**config.mk**
```make
export PLATFORM = ihp-sg13g2
export DESIGN_NAME = uart_tx_scheduler_flat
export DESIGN_NICKNAME = d
export VERILOG_FILES = /design/src/rtl/uart_pkg.sv /design/src/rtl/uart_tx_scheduler_if.sv /design/src/rtl/uart_rr_arbiter.sv /design/src/rtl/uart_tx_scheduler.sv /design/src/flat_wrapper.sv
export SDC_FILE = /design/constraint.sdc
export NUM_CORES = 1
export LEC_CHECK = 0
export BUFFER_PORTS_ARGS = -buffer_cell sg13g2_buf_2
export CORE_MARGIN = 20
export CORE_UTILIZATION = 51
export CTS_BUF_LIST = sg13g2_buf_16
export DETAILED_ROUTE_END_ITERATION = 10
export PLACE_DENSITY = 0.87
export SLEW_MARGIN = 20
export SYNTH_ARGS = -nofsm -noshare
export SYNTH_HDL_FRONTEND = slang
export SYNTH_HIERARCHICAL = 1
export SYNTH_SLANG_ARGS = --single-unit
export TNS_END_PERCENT = 5
```
**constraint.sdc**
```tcl
create_clock -name clk -period 1.4 [get_ports clk]
set_input_delay 0.42 -clock clk [delete_from_list [all_inputs] [get_ports clk]]
set_output_delay 0.42 -clock clk [all_outputs]
set_load 0.05 [all_outputs]
```
**src/rtl/uart_pkg.sv**
```systemverilog
// Shared types and constants for the UART transmit scheduler and its arbiter.
package uart_pkg;

  typedef enum logic [1:0] {
    ST_IDLE   = 2'd0,
    ST_LAUNCH = 2'd1,
    ST_WAIT   = 2'd2,
    ST_GAP    = 2'd3
  } sched_state_e;

  localparam int UART_FRAME_CYCLES = 11;
  localparam int NUM_REQ_DEFAULT   = 4;

  // One counter serves both the timeout and the inter-frame gap.
  function automatic int cnt_width(input int timeout_cycles, input int gap_cycles);
    int m;
    m = (timeout_cycles > gap_cycles) ? timeout_cycles : gap_cycles;
    return $clog2(m + 1);
  endfunction

endpackage

```
**src/rtl/uart_tx_scheduler_if.sv**
```systemverilog
// Requester and transmitter signals of the UART transmit scheduler.
// Handshake: a requester holds i_req_valid[k] and its byte until o_req_ack[k] pulses;
// o_tx_ready is a single-cycle launch and i_tx_done a single-cycle completion pulse.
interface uart_tx_scheduler_if import uart_pkg::*; #(
  parameter int NUM_REQ = NUM_REQ_DEFAULT
);
  localparam int IDW = $clog2(NUM_REQ);

  logic [NUM_REQ-1:0]   i_req_valid;
  logic [8*NUM_REQ-1:0] i_req_data;
  logic [NUM_REQ-1:0]   o_req_ack;
  logic [NUM_REQ-1:0]   o_req_done;
  logic                 o_err;
  logic [7:0]           o_tx_byte;
  logic                 o_tx_ready;
  logic                 i_tx_done;
  logic                 i_tx_active;
  logic [IDW-1:0]       o_grant_id;
  logic                 o_busy;
  sched_state_e         o_state;

  modport slave (
    input  i_req_valid, i_req_data, i_tx_done, i_tx_active,
    output o_req_ack, o_req_done, o_err, o_tx_byte, o_tx_ready, o_grant_id, o_busy, o_state
  );

  modport master (
    output i_req_valid, i_req_data, i_tx_done, i_tx_active,
    input  o_req_ack, o_req_done, o_err, o_tx_byte, o_tx_ready, o_grant_id, o_busy, o_state
  );

endinterface

```
**src/rtl/uart_rr_arbiter.sv**
```systemverilog
// Round-robin requester selection: search starts at i_ptr and wraps NUM_REQ-1 -> 0.
module uart_rr_arbiter #(
  parameter int NUM_REQ = 4,
  parameter int IDW     = $clog2(NUM_REQ)
) (
  input  logic [NUM_REQ-1:0] i_req,
  input  logic [IDW-1:0]     i_ptr,
  output logic [NUM_REQ-1:0] o_grant,
  output logic [IDW-1:0]     o_idx,
  output logic               o_any
);

  logic [IDW:0] cand;

  always_comb begin
    o_grant = '0;
    o_idx   = '0;
    o_any   = 1'b0;
    cand    = '0;
    for (int i = 0; i < NUM_REQ; i++) begin
      cand = {1'b0, i_ptr} + (IDW+1)'(i);
      if (cand >= (IDW+1)'(NUM_REQ)) cand = cand - (IDW+1)'(NUM_REQ);
      if (!o_any && i_req[cand[IDW-1:0]]) begin
        o_any                   = 1'b1;
        o_idx                   = cand[IDW-1:0];
        o_grant[cand[IDW-1:0]]  = 1'b1;
      end
    end
  end

endmodule

```
**src/rtl/uart_tx_scheduler.sv**
```systemverilog
// Shares one UART transmitter among NUM_REQ byte requesters: round-robin grant,
// single launch pulse, completion/timeout tracking and an enforced idle gap.
module uart_tx_scheduler import uart_pkg::*; #(
  parameter int NUM_REQ        = NUM_REQ_DEFAULT,
  parameter int GAP_CYCLES     = 2,
  parameter int TIMEOUT_CYCLES = 32
) (
  input  logic                clk,
  input  logic                reset_n,
  uart_tx_scheduler_if.slave  bus
);

  localparam int IDW      = $clog2(NUM_REQ);
  localparam int CW       = cnt_width(TIMEOUT_CYCLES, GAP_CYCLES);
  localparam int TO_LAST  = TIMEOUT_CYCLES - 1;
  localparam int GAP_LAST = (GAP_CYCLES > 0) ? GAP_CYCLES - 1 : 0;

  sched_state_e        state_q, state_d;
  logic [CW-1:0]       cnt_q, cnt_d;
  logic [IDW-1:0]      ptr_q, ptr_d;
  logic [7:0]          byte_q, byte_d;
  logic [IDW-1:0]      gid_q, gid_d;
  logic [NUM_REQ-1:0]  ack_q, ack_d;
  logic [NUM_REQ-1:0]  done_q, done_d;
  logic                err_q, err_d;
  logic                ready_q, ready_d;

  logic [NUM_REQ-1:0]  arb_grant;
  logic [IDW-1:0]      arb_idx;
  logic                arb_any;
  logic [IDW-1:0]      ptr_next;
  logic [7:0]          sel_byte;

  uart_rr_arbiter #(.NUM_REQ(NUM_REQ), .IDW(IDW)) u_arb (
    .i_req   (bus.i_req_valid),
    .i_ptr   (ptr_q),
    .o_grant (arb_grant),
    .o_idx   (arb_idx),
    .o_any   (arb_any)
  );

  assign ptr_next = (arb_idx == IDW'(NUM_REQ - 1)) ? '0 : arb_idx + 1'b1;

  always_comb begin
    sel_byte = '0;
    for (int k = 0; k < NUM_REQ; k++) begin
      if (arb_grant[k]) sel_byte = bus.i_req_data[8*k +: 8];
    end
  end

  always_comb begin
    state_d = state_q;
    cnt_d   = cnt_q;
    ptr_d   = ptr_q;
    byte_d  = byte_q;
    gid_d   = gid_q;
    ack_d   = '0;
    done_d  = '0;
    err_d   = 1'b0;
    ready_d = 1'b0;
    unique case (state_q)
      ST_IDLE: begin
        if (arb_any && !bus.i_tx_active) begin
          ack_d   = arb_grant;
          byte_d  = sel_byte;
          gid_d   = arb_idx;
          ptr_d   = ptr_next;
          state_d = ST_LAUNCH;
        end
      end
      ST_LAUNCH: begin
        ready_d = 1'b1;
        cnt_d   = '0;
        state_d = ST_WAIT;
      end
      ST_WAIT: begin
        // A completion arriving on the last timeout cycle still counts as success.
        if (bus.i_tx_done) begin
          done_d  = NUM_REQ'(1) << gid_q;
          cnt_d   = '0;
          state_d = (GAP_CYCLES == 0) ? ST_IDLE : ST_GAP;
        end else if (cnt_q == CW'(TO_LAST)) begin
          err_d   = 1'b1;
          cnt_d   = '0;
          state_d = (GAP_CYCLES == 0) ? ST_IDLE : ST_GAP;
        end else begin
          cnt_d = cnt_q + 1'b1;
        end
      end
      ST_GAP: begin
        if (cnt_q == CW'(GAP_LAST)) begin
          cnt_d   = '0;
          state_d = ST_IDLE;
        end else begin
          cnt_d = cnt_q + 1'b1;
        end
      end
      default: state_d = ST_IDLE;
    endcase
  end

  always_ff @(posedge clk or negedge reset_n) begin
    if (!reset_n) begin
      state_q <= ST_IDLE;
      cnt_q   <= '0;
      ptr_q   <= '0;
      byte_q  <= '0;
      gid_q   <= '0;
      ack_q   <= '0;
      done_q  <= '0;
      err_q   <= 1'b0;
      ready_q <= 1'b0;
    end else begin
      state_q <= state_d;
      cnt_q   <= cnt_d;
      ptr_q   <= ptr_d;
      byte_q  <= byte_d;
      gid_q   <= gid_d;
      ack_q   <= ack_d;
      done_q  <= done_d;
      err_q   <= err_d;
      ready_q <= ready_d;
    end
  end

  assign bus.o_req_ack  = ack_q;
  assign bus.o_req_done = done_q;
  assign bus.o_err      = err_q;
  assign bus.o_tx_byte  = byte_q;
  assign bus.o_tx_ready = ready_q;
  assign bus.o_grant_id = gid_q;
  assign bus.o_busy     = (state_q != ST_IDLE);
  assign bus.o_state    = state_q;

endmodule

```
**src/flat_wrapper.sv**
```systemverilog
// flat-port wrapper written by rule: the top's interface ports become plain ports
module uart_tx_scheduler_flat import uart_pkg::*;
#(
  parameter int NUM_REQ        = NUM_REQ_DEFAULT,
  parameter int GAP_CYCLES     = 2,
  parameter int TIMEOUT_CYCLES = 32
)
  (clk, reset_n, bus_i_req_valid, bus_i_req_data, bus_i_tx_done, bus_i_tx_active, bus_o_req_ack, bus_o_req_done, bus_o_err, bus_o_tx_byte, bus_o_tx_ready, bus_o_grant_id, bus_o_busy, bus_o_state);
  uart_tx_scheduler_if #(.NUM_REQ(NUM_REQ)) bus_i ();
  input  logic clk;
  input  logic reset_n;
  input wire logic [$bits(bus_i.i_req_valid)-1:0] bus_i_req_valid;
  input wire logic [$bits(bus_i.i_req_data)-1:0] bus_i_req_data;
  input wire logic [$bits(bus_i.i_tx_done)-1:0] bus_i_tx_done;
  input wire logic [$bits(bus_i.i_tx_active)-1:0] bus_i_tx_active;
  output wire logic [$bits(bus_i.o_req_ack)-1:0] bus_o_req_ack;
  output wire logic [$bits(bus_i.o_req_done)-1:0] bus_o_req_done;
  output wire logic [$bits(bus_i.o_err)-1:0] bus_o_err;
  output wire logic [$bits(bus_i.o_tx_byte)-1:0] bus_o_tx_byte;
  output wire logic [$bits(bus_i.o_tx_ready)-1:0] bus_o_tx_ready;
  output wire logic [$bits(bus_i.o_grant_id)-1:0] bus_o_grant_id;
  output wire logic [$bits(bus_i.o_busy)-1:0] bus_o_busy;
  output wire logic [$bits(bus_i.o_state)-1:0] bus_o_state;
  assign bus_i.i_req_valid = bus_i_req_valid;
  assign bus_i.i_req_data = bus_i_req_data;
  assign bus_i.i_tx_done = bus_i_tx_done;
  assign bus_i.i_tx_active = bus_i_tx_active;
  assign bus_o_req_ack = bus_i.o_req_ack;
  assign bus_o_req_done = bus_i.o_req_done;
  assign bus_o_err = bus_i.o_err;
  assign bus_o_tx_byte = bus_i.o_tx_byte;
  assign bus_o_tx_ready = bus_i.o_tx_ready;
  assign bus_o_grant_id = bus_i.o_grant_id;
  assign bus_o_busy = bus_i.o_busy;
  assign bus_o_state = bus_i.o_state;
  uart_tx_scheduler #(.NUM_REQ(NUM_REQ), .GAP_CYCLES(GAP_CYCLES), .TIMEOUT_CYCLES(TIMEOUT_CYCLES)) u_core (.clk(clk), .reset_n(reset_n), .bus(bus_i));
endmodule
```
# Word-level counts from Yosys, hierarchy flattened
# Index checks and enable logic that the tools add are counted.
[op_classes]
n_reduce_logical = 17
n_eq_ne = 9
n_shift = 1
bitwise_logic = 3
muxes = 54
n_lt_le_gt_ge = 12
addsub = 9
[ops]
columns = ["op", "n"]
rows = [
  ["2-to-1 mux 4 bit", 8],
  ["2-to-1 mux 8 bit", 4],
  ["2-to-1 mux 2 bit", 13],
  ["2-to-1 mux 6 bit", 3],
  ["case mux 6 bit (3 select lines)", 1],
  ["2-to-1 mux 1 bit", 16],
  ["less-than comparator 2 x 3 -> 1 bit (second input constant)", 4],
  ["OR 4 bit", 3],
  ["greater-or-equal comparator 3 bit (second input constant)", 3],
  ["binary-select mux 1 bit (select 2 bit)", 4],
  ["demux 1 bit (select 2 bit)", 4],
  ["greater-or-equal comparator 2 x 1 -> 1 bit (second input constant)", 4],
  ["logical AND 1 bit", 8],
  ["case mux 2 bit (4 select lines)", 1],
  ["subtractor 2 x 1 -> 2 bit (second input constant)", 4],
  ["adder 2 x 2 -> 3 bit (second input constant)", 2],
  ["adder 6 x 1 -> 6 bit (second input constant)", 1],
  ["== test 2 bit (second input constant)", 3],
  ["== test 6 x 1 -> 1 bit (second input constant)", 1],
  ["== test 6 x 5 -> 1 bit (second input constant)", 1],
  ["logical NOT 1 bit", 4],
  ["inequality test 2 x 1 -> 1 bit (second input constant)", 2],
  ["<< shifter 1 x 2 -> 4 bit (first input constant)", 1],
  ["adder 2 x 1 -> 3 bit (second input constant)", 1],
  ["other kinds (9)", 9],
]
[totals]
ff_bits = 30
output_inout_bits = 23
elab_cells = 114
input_bits = 40

# Longest topological paths before layout
# Gate-level depths: netlist of the first run.
[depth]
ltp_word = 18
mapped_depth = 8
ltp_nobuf = 7

# By module
# The synthesis of the first run kept the hierarchy.
[by_module_without_submodules]
columns = ["mod", "seq_area_each_um2", "cells_per_inst", "instances", "area_per_inst_um2"]
rows = [
  ["uart_tx_scheduler", 1469.7, 152, 1, 2708.6],
  ["uart_rr_arbiter", 0.0, 32, 1, 312.1],
]

# Worst setup path after synthesis of the first run
# Ideal clock, no wire load.
[synth_timing]
kind = "input-to-reg"
startpoint = "input port bus_i_req_valid[3]"
endpoint = "register u_core.byte_q[0] (netlist: u_core/bus.o_tx_byte[0])"
t_required_ps = 1273
n_path_buf = 1
path_slack_ps = 95
arrival_time_ps = 1178
setup_ps = 127
stages = 7
cell_sequence = "nor3_1 > a221oi_1 > nor2b_1 > buf_1 > a221oi_1 > or3_1 > a22oi_1"
[synth_between]
word_cells_on_any_way = 31
classes_between = "mux (20); bitwise (3); reduce/logical (8)"
[synth_lines]
columns = ["element", "line", "text"]
rows = [
  ["start: declaration", "flat_wrapper.sv:12", "input wire logic [$bits(bus_i.i_req_valid)-1:0] bus_i_req_valid;"],
  ["binary-select mux 1 bit (select 2 bit)", "uart_rr_arbiter.sv:23", "if (!o_any && i_req[cand[IDW-1:0]]) begin"],
  ["2-to-1 mux 1 bit (not written as such)", "uart_rr_arbiter.sv:23", ""],
  ["2-to-1 mux 1 bit", "uart_rr_arbiter.sv:23", ""],
  ["logical NOT 1 bit", "uart_rr_arbiter.sv:23", ""],
  ["logical AND 1 bit", "uart_rr_arbiter.sv:23", ""],
  ["2-to-1 mux 1 bit", "uart_rr_arbiter.sv:23", ""],
  ["logical NOT 1 bit", "uart_rr_arbiter.sv:23", ""],
  ["logical AND 1 bit", "uart_rr_arbiter.sv:23", ""],
  ["2-to-1 mux 1 bit", "uart_rr_arbiter.sv:23", ""],
  ["logical NOT 1 bit", "uart_rr_arbiter.sv:23", ""],
  ["logical AND 1 bit", "uart_rr_arbiter.sv:23", ""],
  ["2-to-1 mux 4 bit (*)", "uart_rr_arbiter.sv:23", ""],
  ["via u_core.arb_grant[2]", "uart_tx_scheduler.sv:28", "logic [NUM_REQ-1:0] arb_grant;"],
  ["2-to-1 mux 8 bit (*) (2 in series)", "uart_tx_scheduler.sv:47", "if (arb_grant[k]) sel_byte = bus.i_req_data[8*k +: 8];"],
  ["end signal: assignment", "uart_tx_scheduler.sv:117", "byte_q <= byte_d;"],
  ["end: declaration", "uart_tx_scheduler.sv:21", "logic [7:0] byte_q, byte_d;"],
]
# Mark *: on every way through the listed nets, which the timed path passes. The rest lies on a longest branch. The select of a mux whose other input is x is not followed.
# A chain may end at the register's enable or synchronous reset.

# Worst setup path after layout of the first run
[layout_timing]
startpoint = "input port bus_i_req_valid[2]"
endpoint = "register u_core.byte_q[6] (netlist: u_core/bus.o_tx_byte[6])"
[layout_between]
elab_chain_len = 16
word_cells_on_any_way = 31
classes_between = "mux (20); bitwise (3); reduce/logical (8)"
[layout_lines]
columns = ["element", "line"]
rows = [
  ["binary-select mux 1 bit (select 2 bit)", "uart_rr_arbiter.sv:23"],
  ["2-to-1 mux 1 bit (not written as such)", "uart_rr_arbiter.sv:23"],
  ["2-to-1 mux 1 bit", "uart_rr_arbiter.sv:23"],
  ["logical NOT 1 bit", "uart_rr_arbiter.sv:23"],
  ["logical AND 1 bit", "uart_rr_arbiter.sv:23"],
  ["2-to-1 mux 1 bit", "uart_rr_arbiter.sv:23"],
  ["logical NOT 1 bit", "uart_rr_arbiter.sv:23"],
  ["logical AND 1 bit", "uart_rr_arbiter.sv:23"],
  ["2-to-1 mux 1 bit", "uart_rr_arbiter.sv:23"],
  ["logical NOT 1 bit", "uart_rr_arbiter.sv:23"],
  ["logical AND 1 bit", "uart_rr_arbiter.sv:23"],
  ["2-to-1 mux 4 bit (*)", "uart_rr_arbiter.sv:23"],
  ["via u_core.arb_grant[0]", "uart_tx_scheduler.sv:28"],
  ["2-to-1 mux 8 bit (*) (4 in series)", "uart_tx_scheduler.sv:47"],
]
# Marks and branches as above.

==> parameters.txt, run 1 <==
Parameter                              Value

Run status
  Run status ... finished clean

Drt
  Remaining number of nets flagged by the antenna check after routing ... 0
  First-pass iteration count of the detailed router ... 4
  Metal2 WL ... ~3.6 mm
  Top routing layer in use ... Metal5
  Vias per cell ... between 5 and 6
  DRC marker count from the first detailed-route iteration ... roughly 110
  Routed length on Metal3 ... 3.19 mm
  Routed wire per std cell ... between 20 and 25 um
  Metal4 routed WL ... about 250 um
  Residual DRC ... 0
  Post-detailed-routing wire length ... around 7.1 mm
  Vias ... between 1500 and 2000

Die
  DIE AREA ... about 14000 um^2
  I/O Pins ... 63
  Placeable core region ... ~5500 um^2
  Tap cell instance count ... 0
  Width of the die ... 117 um
  Initial core utilization ... 54.8%
  Count of standard-cell rows ... 19
  Height of the chip ... 117 um

GRT
  Via count of the first global-routing pass ... 1742
  Grt total ovfl ... 0
  Total track usage ... roughly 7.4%
  Initial antenna violation count ... 0
  Global-route wire length before repair ... between 10 and 15 mm
  Maximum number of pins on one net before global-route repair ... 9

STA
  Final period utilization ... a little over nine tenths
  Fin crit period ... ~1400 ps
  Headroom to the max-slew limit ... roughly 88%
  Slew Limit Fails ... 0
  Worst Max-Slew Pin Slew ... slightly below 300 ps
  Final setup TNS ... 0 ps
  Max frequency ... around 0.74 GHz
  Post-Route Skew ... between 2 and 2.5 ps
  Max-fanout violation count ... 0
  Fin. Hold Viols ... 0
  Final setup violating endpoints ... 0

Critical path
  Slowest library cell on the worst path ... nor2b_2
  Required time at the worst-slack endpoint ... approximately 1400 ps
  Crit path launch type ... primary input
  Crit path max-delay family ... simple AND/OR/NAND/NOR gates
  Data arrival time of the critical path ... roughly 1400 ps
  Total buffers and inverters traversed by the critical path ... 1
  Maximum fanout along the worst path ... 8
  Endpoint type of the worst setup path ... register
  Delay contributed by the slowest stage of the critical path ... between 200 and 250 ps
  Worst-path cell chain ... buf_2 > nor2_1 > a221oi_1 > nor2_1 > nor2b_2 > a221oi_1 > or3_1 > a22oi_1
  Setup Crit Path Kind ... primary input to register

Placement
  DP Area ... 3700 um^2
  Number of cells in the design after placement ... 271
  Post-DP HPWL ... about 5.7 mm
  IO buf count ... 62
  Gpl congestion ... 0.600

Yosys
  Xor-xnor portion of the synthesized cell area ... 0.481%
  YS warnings ... 5
  Primary flip-flop cell chosen by synthesis mapping ... dfrbpq_1
  Post-synthesis cell area ... 3020 um^2
  Gate Count Post-Synth ... approximately 180
  Count of state elements after synthesis ... 30
  Largest family of logic cells by synthesized area ... simple AND/OR/NAND/NOR gates
  Avg Inst Size Synth ... about 16 um^2
  Synthesized netlist net count ... ~220
  Post-synthesis compound-gate area fraction ... approximately 18%
  Sequential share of the synthesized area ... approximately 49%
  Share of cell area taken by muxes after synthesis ... ~1.8%
  Post-synthesis simple-gate area fraction ... 23.4%
  Unique masters post-synth ... 29

Final layout
  Area added between synthesis and finish ... 37.2%
  Final design instance area without fill ... 4150 um^2
  Final instance count without filler cells ... between 200 and 300
  FILL cells ... between 200 and 250
  Area occupied by multi-input gates ... 1320 um^2
  Antenna diode instance count ... 0
  FF+latch area ... between 1000 and 1500 um^2
  Share of the core filled with cells in the final layout ... 75.2%
  Nets ... 325
  Share of final-layout standard cells stronger than drive strength 1 ... between 20 and 30%

Pwr
  Static Leak ... roughly 120 nW
  Worst IR Drop VDD ... 16.0 mV
  Cell Pwr Density ... 989 nW/um^2

Min path
  Worst hold path class ... register to register

Clock network
  Sinks on Clock Net ... 30
  Clock buffers created by TritonCTS ... 9
  Count of H-tree levels built during CTS ... 3
  Latest clock arrival within the worst-skew pair ... roughly 160 ps
  Root buffer cell ... buf_16
  Maximum buffer depth of the clock tree ... 2
  CTS tree ... done
  CTS clk-pin slew, worst paths ... about 20 ps

Job
  Reported max-cap violation count ... 0
[metal layers]
metal / global-route usage (%) / vias to the layer above
Metal2: 18.8 / 736
Metal3: 11.6 / 55
Metal1: - / 876
Metal5: 0 / -
Metal4: 0.207 / 2
[where the power goes]
part           internal, mW  switching (mW)  total (mW)
Clock                 0.935           0.303        1.24
Sequential             1.50           0.136        1.64
Combinational         0.478           0.747        1.23
[cells in the mapped netlist, types with 3 or more instances]
master | count | area share, %
inv_1 | 18 | 3.2
a22oi_1 | 8 | 2.9
buf_8 | 3 | 2.3
nand2_1 | 6 | 1.4
nand3_1 | 3 | 0.90
a21oi_1 | 18 | 5.4
or2_1 | 4 | 1.2
buf_4 | 3 | 1.4
o21ai_1 | 10 | 3.0
buf_1 | 3 | 0.72
nor2_1 | 7 | 1.7
nand2b_1 | 6 | 1.8
nor3_1 | 7 | 2.1
and2_1 | 5 | 1.5
mux2_1 | 3 | 1.8
dfrbpq_1 | 30 | 49
or3_1 | 9 | 3.8
nor2b_1 | 16 | 4.8
a221oi_1 | 12 | 5.8
[cells by family (layout without fill, tap and decap cells)]
| family | count (synthesis) | count (layout) |
|---|---|---|
| AOI/OAI and AO/OA | 50 | 50 |
| xor gates and xnor gates | 1 | 1 |
| buffers and inverters | 27 | 128 |
| DFF | 30 | 30 |
| muxes | 3 | 3 |
| and+or+nand+nor | 73 | 73 |
[cells in the final DEF, fill, tap and decap left out, types with 2 or more instances in the layout]
cell type	count
buf_2	68
buf_1	31
dfrbpq_1	30
inv_1	20
a21oi_1	18
nor2b_1	16
a221oi_1	12
o21ai_1	10
buf_16	9
or3_1	9
a22oi_1	8
nor2_1	7
nor3_1	7
nand2_1	6
nand2b_1	6
and2_1	5
or2_1	4
nand3_1	3
mux2_1	3
nor4_1	2
nand3b_1	2
a21o_1	2
[flip-flops by register name (all words and copies together), names as in the netlist]
register	count
u_core/bus.o_req_done	4
u_core/bus.o_grant_id	2
u_core/ptr_q	2
u_core/bus.o_tx_byte	8
u_core/bus.o_tx_ready	1
u_core/cnt_q	6
u_core/bus.o_state	2
u_core/bus.o_req_ack	4
u_core/bus.o_err	1
[worst reg2reg max path, stage by stage (launching register included)]
cell and delay [ps]:
dfrbpq_1 240, nor2b_1 140, a221oi_1 80, nor2_1 120, nor2b_2 210, a221oi_1 110
or3_1 160, a22oi_1 110
[per-stage QoR]
stage,hold WS (ps),power (mW),setup slack [ps]
after floorplan,276,2.50,94.6
after global placement,285,2.81,-39.9
after detailed placement,294,2.86,-104
after CTS,297,4.10,60.1
after global routing,316,4.29,-22.3
final,294,4.10,45.9
[repair_timing]
action	4_1_cts	5_1_grt
hold buffers	0	0
endpoints found under the setup margin	0	4
resized for setup	0	1
endpoints found under the hold margin	0	0
setup buffers	0	3
[area by class of cell]
cell class	count	share of cell area, %
flip-flops and latches	30	35.4
multi-input cells	127	31.8
repair buffers	99	20.3
clock buffers	9	9.85
inverters	18	2.36
clock inverters	2	0.263
[path summary, 6_finish.rpt]
kind,start,to,slack (ps),cells past startpoint
max,bus_i_req_valid[2],u_core/bus.o_tx_byte[6],50,8
min,u_core/bus.o_tx_byte[1],u_core/bus.o_tx_byte[1],290,2
max reg2reg,u_core/ptr_q[1],u_core/bus.o_tx_byte[6],100,7
min reg2reg,u_core/bus.o_tx_byte[1],u_core/bus.o_tx_byte[1],290,2
max in group asynchronous,reset_n,u_core/bus.o_tx_byte[7],600,2
min in group asynchronous,reset_n,u_core/bus.o_tx_byte[3],500,1
Power figures use the tool's default switching activity.
==> inputs of run 2 (changes only) <==
CORE_ASPECT_RATIO = 0.9   (was default)
CTS_BUF_LIST = sg13g2_buf_8   (was sg13g2_buf_16)
PLACE_DENSITY = 0.88   (was 0.87)
SYNTH_HIERARCHICAL = default   (was 1)
==> run 2 against run 1 <==
Area after synthesis shrank 6.8%; setup slack gained 170 ps; core utilization shrank 2.0 points; highest routed layer is now Metal4; routed wire length shrank 10%; total power shrank 17%; die area shrank 4.5%; clock-buffer cell count is the same; largest cell class unchanged; clock power shrank 43%; synthesized cell count shrank 8.2%.
==> parameters.txt, run 2 <==
Parameter                              Value

Die
  Initial core utilization ... 56.3% (+1.5 points)
  I/O Pins ... 63 (unchanged)
  Tap cell instance count ... 0 (unchanged)
  Count of standard-cell rows ... 17 (-2)
  Placeable core region ... 5000 um^2 (-9.4%)
  DIE AREA ... 13100 um^2 (-4.5%)
  Width of the die ... 118 um (+1.1%)
  Height of the chip ... 110 um (-5.6%)

Pwr
  Register share of total power ... 47.9% (+8.0 points)
  P_sw ... 1.09 mW (-8.1%)
  Worst IR Drop VDD ... 4.72 mV (-70%)
  Net switching fraction of the power ... 31.9% (+2.9 points)
  Cell Pwr Density ... 936 nW/um^2 (-5.4%)
  Power share of the combinational group ... 31.4% (+1.5 points)
  Static Leak ... 105 nW (-14%)
  Clock group share of total power ... 20.7% (-9.5 points)
  Cell Int Power ... 2.33 mW (-20%)

Final layout
  Final design instance area without fill ... 3660 um^2 (-12%)
  Number of flip-flops under the largest register name ... 8 (unchanged)
  Nets ... 291 (-10%)
  Most common cell after layout, fill and taps aside ... buf_2
  FILL cells ... 250 (+5.0%)
  Share of final-layout standard cells stronger than drive strength 1 ... 33.5% (+5.0 points)
  Area added between synthesis and finish ... 29.9%
  Share of the core filled with cells in the final layout ... 73.2% (-2.0 points)
  Antenna diode instance count ... 0 (unchanged)
  Top library cells by usage in the layout, fill and taps aside ... buf_2, dfrbpq_1, inv_1

GRT
  Total track usage ... 7.03% (-0.39 points)
  Maximum number of pins on one net before global-route repair ... 9 (unchanged)
  Via count of the first global-routing pass ... 1547 (-11%)
  Initial antenna violation count ... 0 (unchanged)
  Global-route wire length before repair ... 10.0 mm (-12%)
  Grt total ovfl ... 0 (unchanged)

Yosys
  Unique masters post-synth ... 29 (unchanged)
  Post-synthesis simple-gate area fraction ... 18.0% (-5.4 points)
  Gate Count Post-Synth ... 169 (-8.2%)
  Most frequently used cell type in the post-synthesis netlist ... dfrbpq_1
  Count of state elements after synthesis ... 30 (unchanged)
  Post-synthesis cell area ... 2810 um^2 (-6.8%)
  Synthesized netlist net count ... 209 (-6.7%)
  Post-synthesis compound-gate area fraction ... 22.0% (+4.1 points)
  Xor-xnor portion of the synthesized cell area ... 1.55% (+1.1 points)
  Area share of the leading cell type in the synthesized netlist ... 52.2% (+3.6 points)
  Avg Inst Size Synth ... 16.7 um^2 (+1.4%)
  Share of cell area taken by muxes after synthesis ... 0% (-1.8 points)
  Leading cell types by total area after synthesis ... dfrbpq_1, a22oi_1, o21ai_1
  Sequential share of the synthesized area ... 52.2% (+3.6 points)
  Synth area leader ... dfrbpq_1
  Top cell types by occurrence after synthesis ... dfrbpq_1, inv_1, a22oi_1, o21ai_1, a21oi_1
  Primary flip-flop cell chosen by synthesis mapping ... dfrbpq_1
  YS warnings ... 1 (-4)
  Largest family of logic cells by synthesized area ... compound AO/OA/AOI/OAI gates

STA
  Max frequency ... 0.846 GHz (+15%)
  Post-Route Skew ... 1.89 ps (-0.230 ps)
  Final setup violating endpoints ... 0 (unchanged)
  Final period utilization ... 84.4% (-12 points)
  Slew Limit Fails ... 0 (unchanged)
  Fin crit period ... 1180 ps (-173 ps)
  Fin. Hold Viols ... 0 (unchanged)
  Unrepaired setup endpoints after global routing ... no
  Headroom to the max-slew limit ... 91.5% (+3.0 points)
  Worst Max-Slew Pin Slew ... 214 ps (-74.4 ps)
  Max-fanout violation count ... 0 (unchanged)
  Final setup TNS ... 0 ps (unchanged)

Job
  Reported max-cap violation count ... 0 (unchanged)

Drt
  Remaining number of nets flagged by the antenna check after routing ... 0 (unchanged)
  DRC marker count from the first detailed-route iteration ... 89 (-17%)
  Vias ... 1513 (-9.3%)
  Routed length on Metal3 ... 2.57 mm (-19%)
  Post-detailed-routing wire length ... 6.37 mm (-10%)
  Metal4 routed WL ... 180 um (-27%)
  Residual DRC ... 0 (unchanged)
  Metal2 WL ... 3.61 mm (-0.93%)
  Routed wire per std cell ... 25.4 um (+2.0%)
  Top routing layer in use ... Metal4
  Vias per cell ... 6.03 (+2.9%)
  First-pass iteration count of the detailed router ... 4 (unchanged)

Placement
  Gpl congestion ... 0.487 (-19%)
  Post-DP HPWL ... 5.12 mm (-11%)
  DP Area ... 3430 um^2 (-7.3%)
  IO buf count ... 62 (unchanged)

Clock network
  CTS clk-pin slew, worst paths ... 20 ps (about the same)
  Maximum buffer depth of the clock tree ... 2 (unchanged)
  Clock buffers created by TritonCTS ... 9 (unchanged)
  Cts repair resizes ... 0 (unchanged)
  Count of H-tree levels built during CTS ... 3 (unchanged)
  CTS tree ... done
  Hold Buf Count CTS ... 0 (unchanged)
  Latest clock arrival within the worst-skew pair ... 170 ps (about the same)
  Root buffer cell ... buf_8
  Sinks on Clock Net ... 30 (unchanged)
  Post-CTS setup buffers ... 0 (unchanged)

Critical path
  Slowest library cell on the worst path ... buf_1
  Maximum fanout along the worst path ... 8 (unchanged)
  Endpoint type of the worst setup path ... register
  Slack of the worst reg-to-reg path ... 300 ps (+200 ps)
  Worst-path cell chain ... buf_2 > nand2_1 > a21oi_1 > nor3_2 > buf_1 > a22oi_1 > a22oi_1
  Delay contributed by the slowest stage of the critical path ... 210 ps (about the same)
  Most Frequent Cell on Critical Path ... a22oi_1
  Setup Crit Path Kind ... primary input to register
  Crit path launch type ... primary input
  Total buffers and inverters traversed by the critical path ... 2 (+1)
  Required time at the worst-slack endpoint ... 1430 ps (about the same)
  Data arrival time of the critical path ... 1210 ps (-160 ps)
  Crit path max-delay family ... compound AO/OA/AOI/OAI gates

Min path
  Worst hold path class ... register to register

Run status
  Run status ... finished clean
[run 2: cell types whose count changed after synthesis, sizes merged, moves of 4 or more]
cell | previous run | this run
a21oi | 18 | 14
o21ai | 10 | 17
a22oi | 8 | 17
and2 | 5 | 1
or3 | 9 | 0
or2 | 4 | 0
buf | 9 | 5
nor2b | 17 | 7
[run 2: tightest hold or removal path: stages, from the launching register on]
cell and delay, ps:
dfrbpq_1 170, inv_1 40, a22oi_1 50
[run 2: metrics by stage]
step	setup WS (ps)	hold WS [ps]	total power, mW	instances
floorplan	303	290	2.38	169
global placement	93.5	289	2.69	240
detailed placement	54.2	295	2.72	240
CTS	214	303	3.44	251
global route	139	317	3.60	251
finish	219	298	3.42	251
[run 2: layout make-up]
type,instances,area [um^2],area share [%]
flip-flops and latches,30,1470,40.2
multi-input cells,114,1170,32.0
repair buffers,76,682,18.7
clock buffers,9,212,5.81
inverters,20,111,3.03
clock inverters,2,10.9,0.298
[run 2: per-layer routing]
layer,up-vias,track usage [%]
Metal5,-,0
Metal1,795,-
Metal4,0,0
Metal2,680,19.6
Metal3,38,9.79
[run 2: path summary, 6_finish.rpt]
path,cells past startpoint,endpoint,from
setup / recovery,7,u_core.bus.o_tx_byte[0],bus_i_req_valid[2]
hold / removal,2,u_core.bus.o_tx_byte[5],u_core.bus.o_tx_byte[5]
setup reg to reg,6,u_core.bus.o_tx_byte[7],u_core.ptr_q[1]
hold reg to reg,2,u_core.bus.o_tx_byte[5],u_core.bus.o_tx_byte[5]
max in group asynchronous,2,u_core.bus.o_err,reset_n
min in group asynchronous,1,u_core.cnt_q[2],reset_n
[run 2: power groups by stage]
| stage | Clock (mW) | Sequential (mW) | Combinational (mW) |
|---|---|---|---|
| 2_1_floorplan | 0 | 1.91 | 0.474 |
| 3_3_place_gp | 0 | 1.64 | 1.05 |
| 3_5_place_dp | 0 | 1.65 | 1.07 |
| 4_1_cts | 0.718 | 1.64 | 1.08 |
| 5_1_grt | 0.759 | 1.66 | 1.18 |
| 6_report | 0.708 | 1.64 | 1.08 |
[run 2: kinds of logic (layout without fill, tap and decap cells)]
| group | Yosys count | count (layout) |
|---|---|---|
| AOI/OAI and AO/OA | 58 | 58 |
| buffers and inverters | 25 | 107 |
| xor gates and xnor gates | 3 | 3 |
| and+or+nand+nor | 53 | 53 |
| DFF | 30 | 30 |
==> inputs of run 3 (changes only) <==
clock period = 1.2 ns   (was 1.4 ns; I/O delays follow)
==> run 3 against run 2 <==
Sequential cell count unchanged; die area stayed put; combinational power is 20% higher; sequential share of layout area down 0.82 points; setup slack got worse by 140 ps; critical path depth shrank 4; clock-buffer cell count unchanged; final area grew 2.1%; largest power group unchanged.
==> parameters.txt, run 3 (synthesis gave the netlist of run 2 again) <==
Parameter                              Value

Critical path
  Number of logic stages on the critical path including buffering ... 3 (-4)
  Endpoint type of the worst setup path ... primary output
  Data arrival time of the critical path ... 760 ps (-450 ps)
  Maximum fanout along the worst path ... 7 (-1)
  Total buffers and inverters traversed by the critical path ... 2 (unchanged)
  Setup Crit Path Kind ... register to primary output
  Slack of the worst reg-to-reg path ... 130 ps (-170 ps)
  Crit path launch type ... register
  Reg2Reg Launch Point ... u_core.ptr_q[1]
  Register-to-Register Path Depth ... 6 (unchanged)
  Crit path max-delay family ... flip-flops
  Delay contributed by the slowest stage of the critical path ... 230 ps (+20 ps)
  Slowest library cell on the worst path ... dfrbpq_1
  Required time at the worst-slack endpoint ... 840 ps (-590 ps)
  Worst setup path startpoint ... u_core.bus.o_state[0]
  Worst setup path endpoint ... bus_o_busy
  Worst reg2reg endpoint ... u_core.bus.o_tx_byte[6]
  Worst-path cell chain ... nor2_2 > inv_1 > buf_2

STA
  Headroom to the max-slew limit ... 91.6% (+0.17 points)
  Max frequency ... about 0.9 GHz
  Final setup violating endpoints ... 0 (unchanged)
  Slew Limit Fails ... 0 (unchanged)
  Fin. Hold Viols ... 0 (unchanged)
  Worst Max-Slew Pin Slew ... 210 ps (-4.26 ps)
  Max-fanout violation count ... 0 (unchanged)
  Final period utilization ... 93.2%
  Unrepaired setup endpoints after global routing ... no
  Fin crit period ... around 1100 ps
  Post-Route Skew ... 1.68 ps (-0.214 ps)

Die
  Width of the die ... 118 um (unchanged)
  DIE AREA ... 13100 um^2 (unchanged)
  Height of the chip ... 110 um (unchanged)
  Placeable core region ... 5000 um^2 (unchanged)
  Tap cell instance count ... 0 (unchanged)
  I/O Pins ... 63 (unchanged)
  Initial core utilization ... 56.3% (unchanged)
  Count of standard-cell rows ... 17 (unchanged)

Placement
  Gpl congestion ... 0.486 (-0.21%)
  Number of cells in the design after placement ... 246 (+2.5%)
  Post-DP HPWL ... 5.27 mm (+2.8%)
  IO buf count ... 62 (unchanged)

Final layout
  Area occupied by multi-input gates ... 1170 um^2 (unchanged)
  Area added between synthesis and finish ... 32.6%
  Nets ... 297 (+2.1%)
  Top library cells by usage in the layout, fill and taps aside ... buf_2, dfrbpq_1, inv_1
  Antenna diode instance count ... 0 (unchanged)
  Final instance count without filler cells ... 257 (+2.4%)
  Number of flip-flops under the largest register name ... 8 (unchanged)
  FILL cells ... 220 (-12%)
  FF+latch area ... 1470 um^2 (unchanged)
  Most common cell after layout, fill and taps aside ... buf_2
  Share of final-layout standard cells stronger than drive strength 1 ... 33.5% (about the same)

Run status
  Run status ... finished clean

Drt
  Post-detailed-routing wire length ... 6.55 mm (+2.8%)
  DRC marker count from the first detailed-route iteration ... 69 (-22%)
  Routed wire per std cell ... 25.5 um (+0.43%)
  Metal2 WL ... 3.76 mm (+4.1%)
  Remaining number of nets flagged by the antenna check after routing ... 0 (unchanged)
  Top routing layer in use ... Metal4
  Routed length on Metal3 ... 2.49 mm (-3.1%)
  Metal4 routed WL ... 292 um (+62%)
  Residual DRC ... 0 (unchanged)
  Vias per cell ... 6.10 (+1.2%)
  Vias ... 1567 (+3.6%)
  First-pass iteration count of the detailed router ... 4 (unchanged)

Clock network
  Sinks on Clock Net ... 30 (unchanged)
  Post-CTS setup buffers ... 0 (unchanged)
  CTS tree ... done
  Clock buffers created by TritonCTS ... 9 (unchanged)
  Hold Buf Count CTS ... 0 (unchanged)
  CTS clk-pin slew, worst paths ... 20 ps (about the same)
  Latest clock arrival within the worst-skew pair ... 170 ps (about the same)
  Cts repair resizes ... 0 (unchanged)
  Maximum buffer depth of the clock tree ... 2 (unchanged)
  Root buffer cell ... buf_8
  Count of H-tree levels built during CTS ... 3 (unchanged)

Pwr
  Worst IR Drop VDD ... 5.14 mV (+8.9%)
  Static Leak ... 107 nW (+1.4%)
  Cell Pwr Density ... 1080 nW/um^2 (+16%)
  Overall Power ... 4.04 mW (+18%)

GRT
  Grt total ovfl ... 0 (unchanged)
  Initial antenna violation count ... 0 (unchanged)
  Global-route wire length before repair ... 10.3 mm (+2.5%)
  Via count of the first global-routing pass ... 1577 (+1.9%)
  Total track usage ... 7.14% (+0.11 points)
  Maximum number of pins on one net before global-route repair ... 9 (unchanged)

Job
  Reported max-cap violation count ... 0 (unchanged)

Min path
  Beginning of the worst hold path ... u_core.bus.o_tx_byte[4]
  Worst hold path class ... register to register
  Hold Crit Depth ... 2 (unchanged)
==> run 3: cell types whose count changed in the layout (fill, tap and decap cells not counted) <==
cell   change
buf_1      +4
buf_8      +2
==> run 3: power by group <==
group | internal (mW) | switching (mW) | total (mW)
registers | 1.74 | 0.166 | 1.91
logic | 0.456 | 0.846 | 1.30
clock network | 0.553 | 0.278 | 0.831
==> run 3: worst min-delay path by stage <==
stage | to | slack, ps
floorplan | u_core.cnt_q[2] | 290
global placement | u_core.bus.o_tx_byte[3] | 290
detailed placement | u_core.bus.o_tx_byte[7] | 290
CTS | u_core.bus.o_tx_byte[7] | 300
global route | u_core.bus.o_tx_byte[1] | 310
finish | u_core.bus.o_tx_byte[4] | 300
==> run 3: area by class of cell <==
type                    instances  share of cell area, %
inverters                      20                   2.97
clock buffers                   9                   5.69
flip-flops and latches         30                   39.4
clock inverters                 2                  0.292
repair buffers                 82                   20.3
multi-input cells             114                   31.4
==> run 3: metrics by stage <==
step	util [%]	worst slack (ps)	instance area [um^2]	TNS (ps)	hold slack, ps
final	74.7	81.2	3730	0	298
after global routing	74.7	22.1	3730	0	309
after CTS	74.7	86.4	3730	0	298
after detailed placement	70.2	-17.8	3510	-52.5	290
after global placement	70.2	10.3	3510	0	286
after floorplan	-	163	2810	0	290
==> run 3: worst register-to-register path: stages, from the launching register on <==
cell      delay, ps
dfrbpq_1        260
inv_2            90
o21ai_1         120
o21ai_1         100
buf_8           100
a221oi_1        170
a22oi_1          90
==> run 3: metal layers <==
metal | track usage, % | vias up
Metal5 | 0 | -
Metal4 | 0 | 0
Metal3 | 9.47 | 76
Metal2 | 20.5 | 680
Metal1 | - | 811
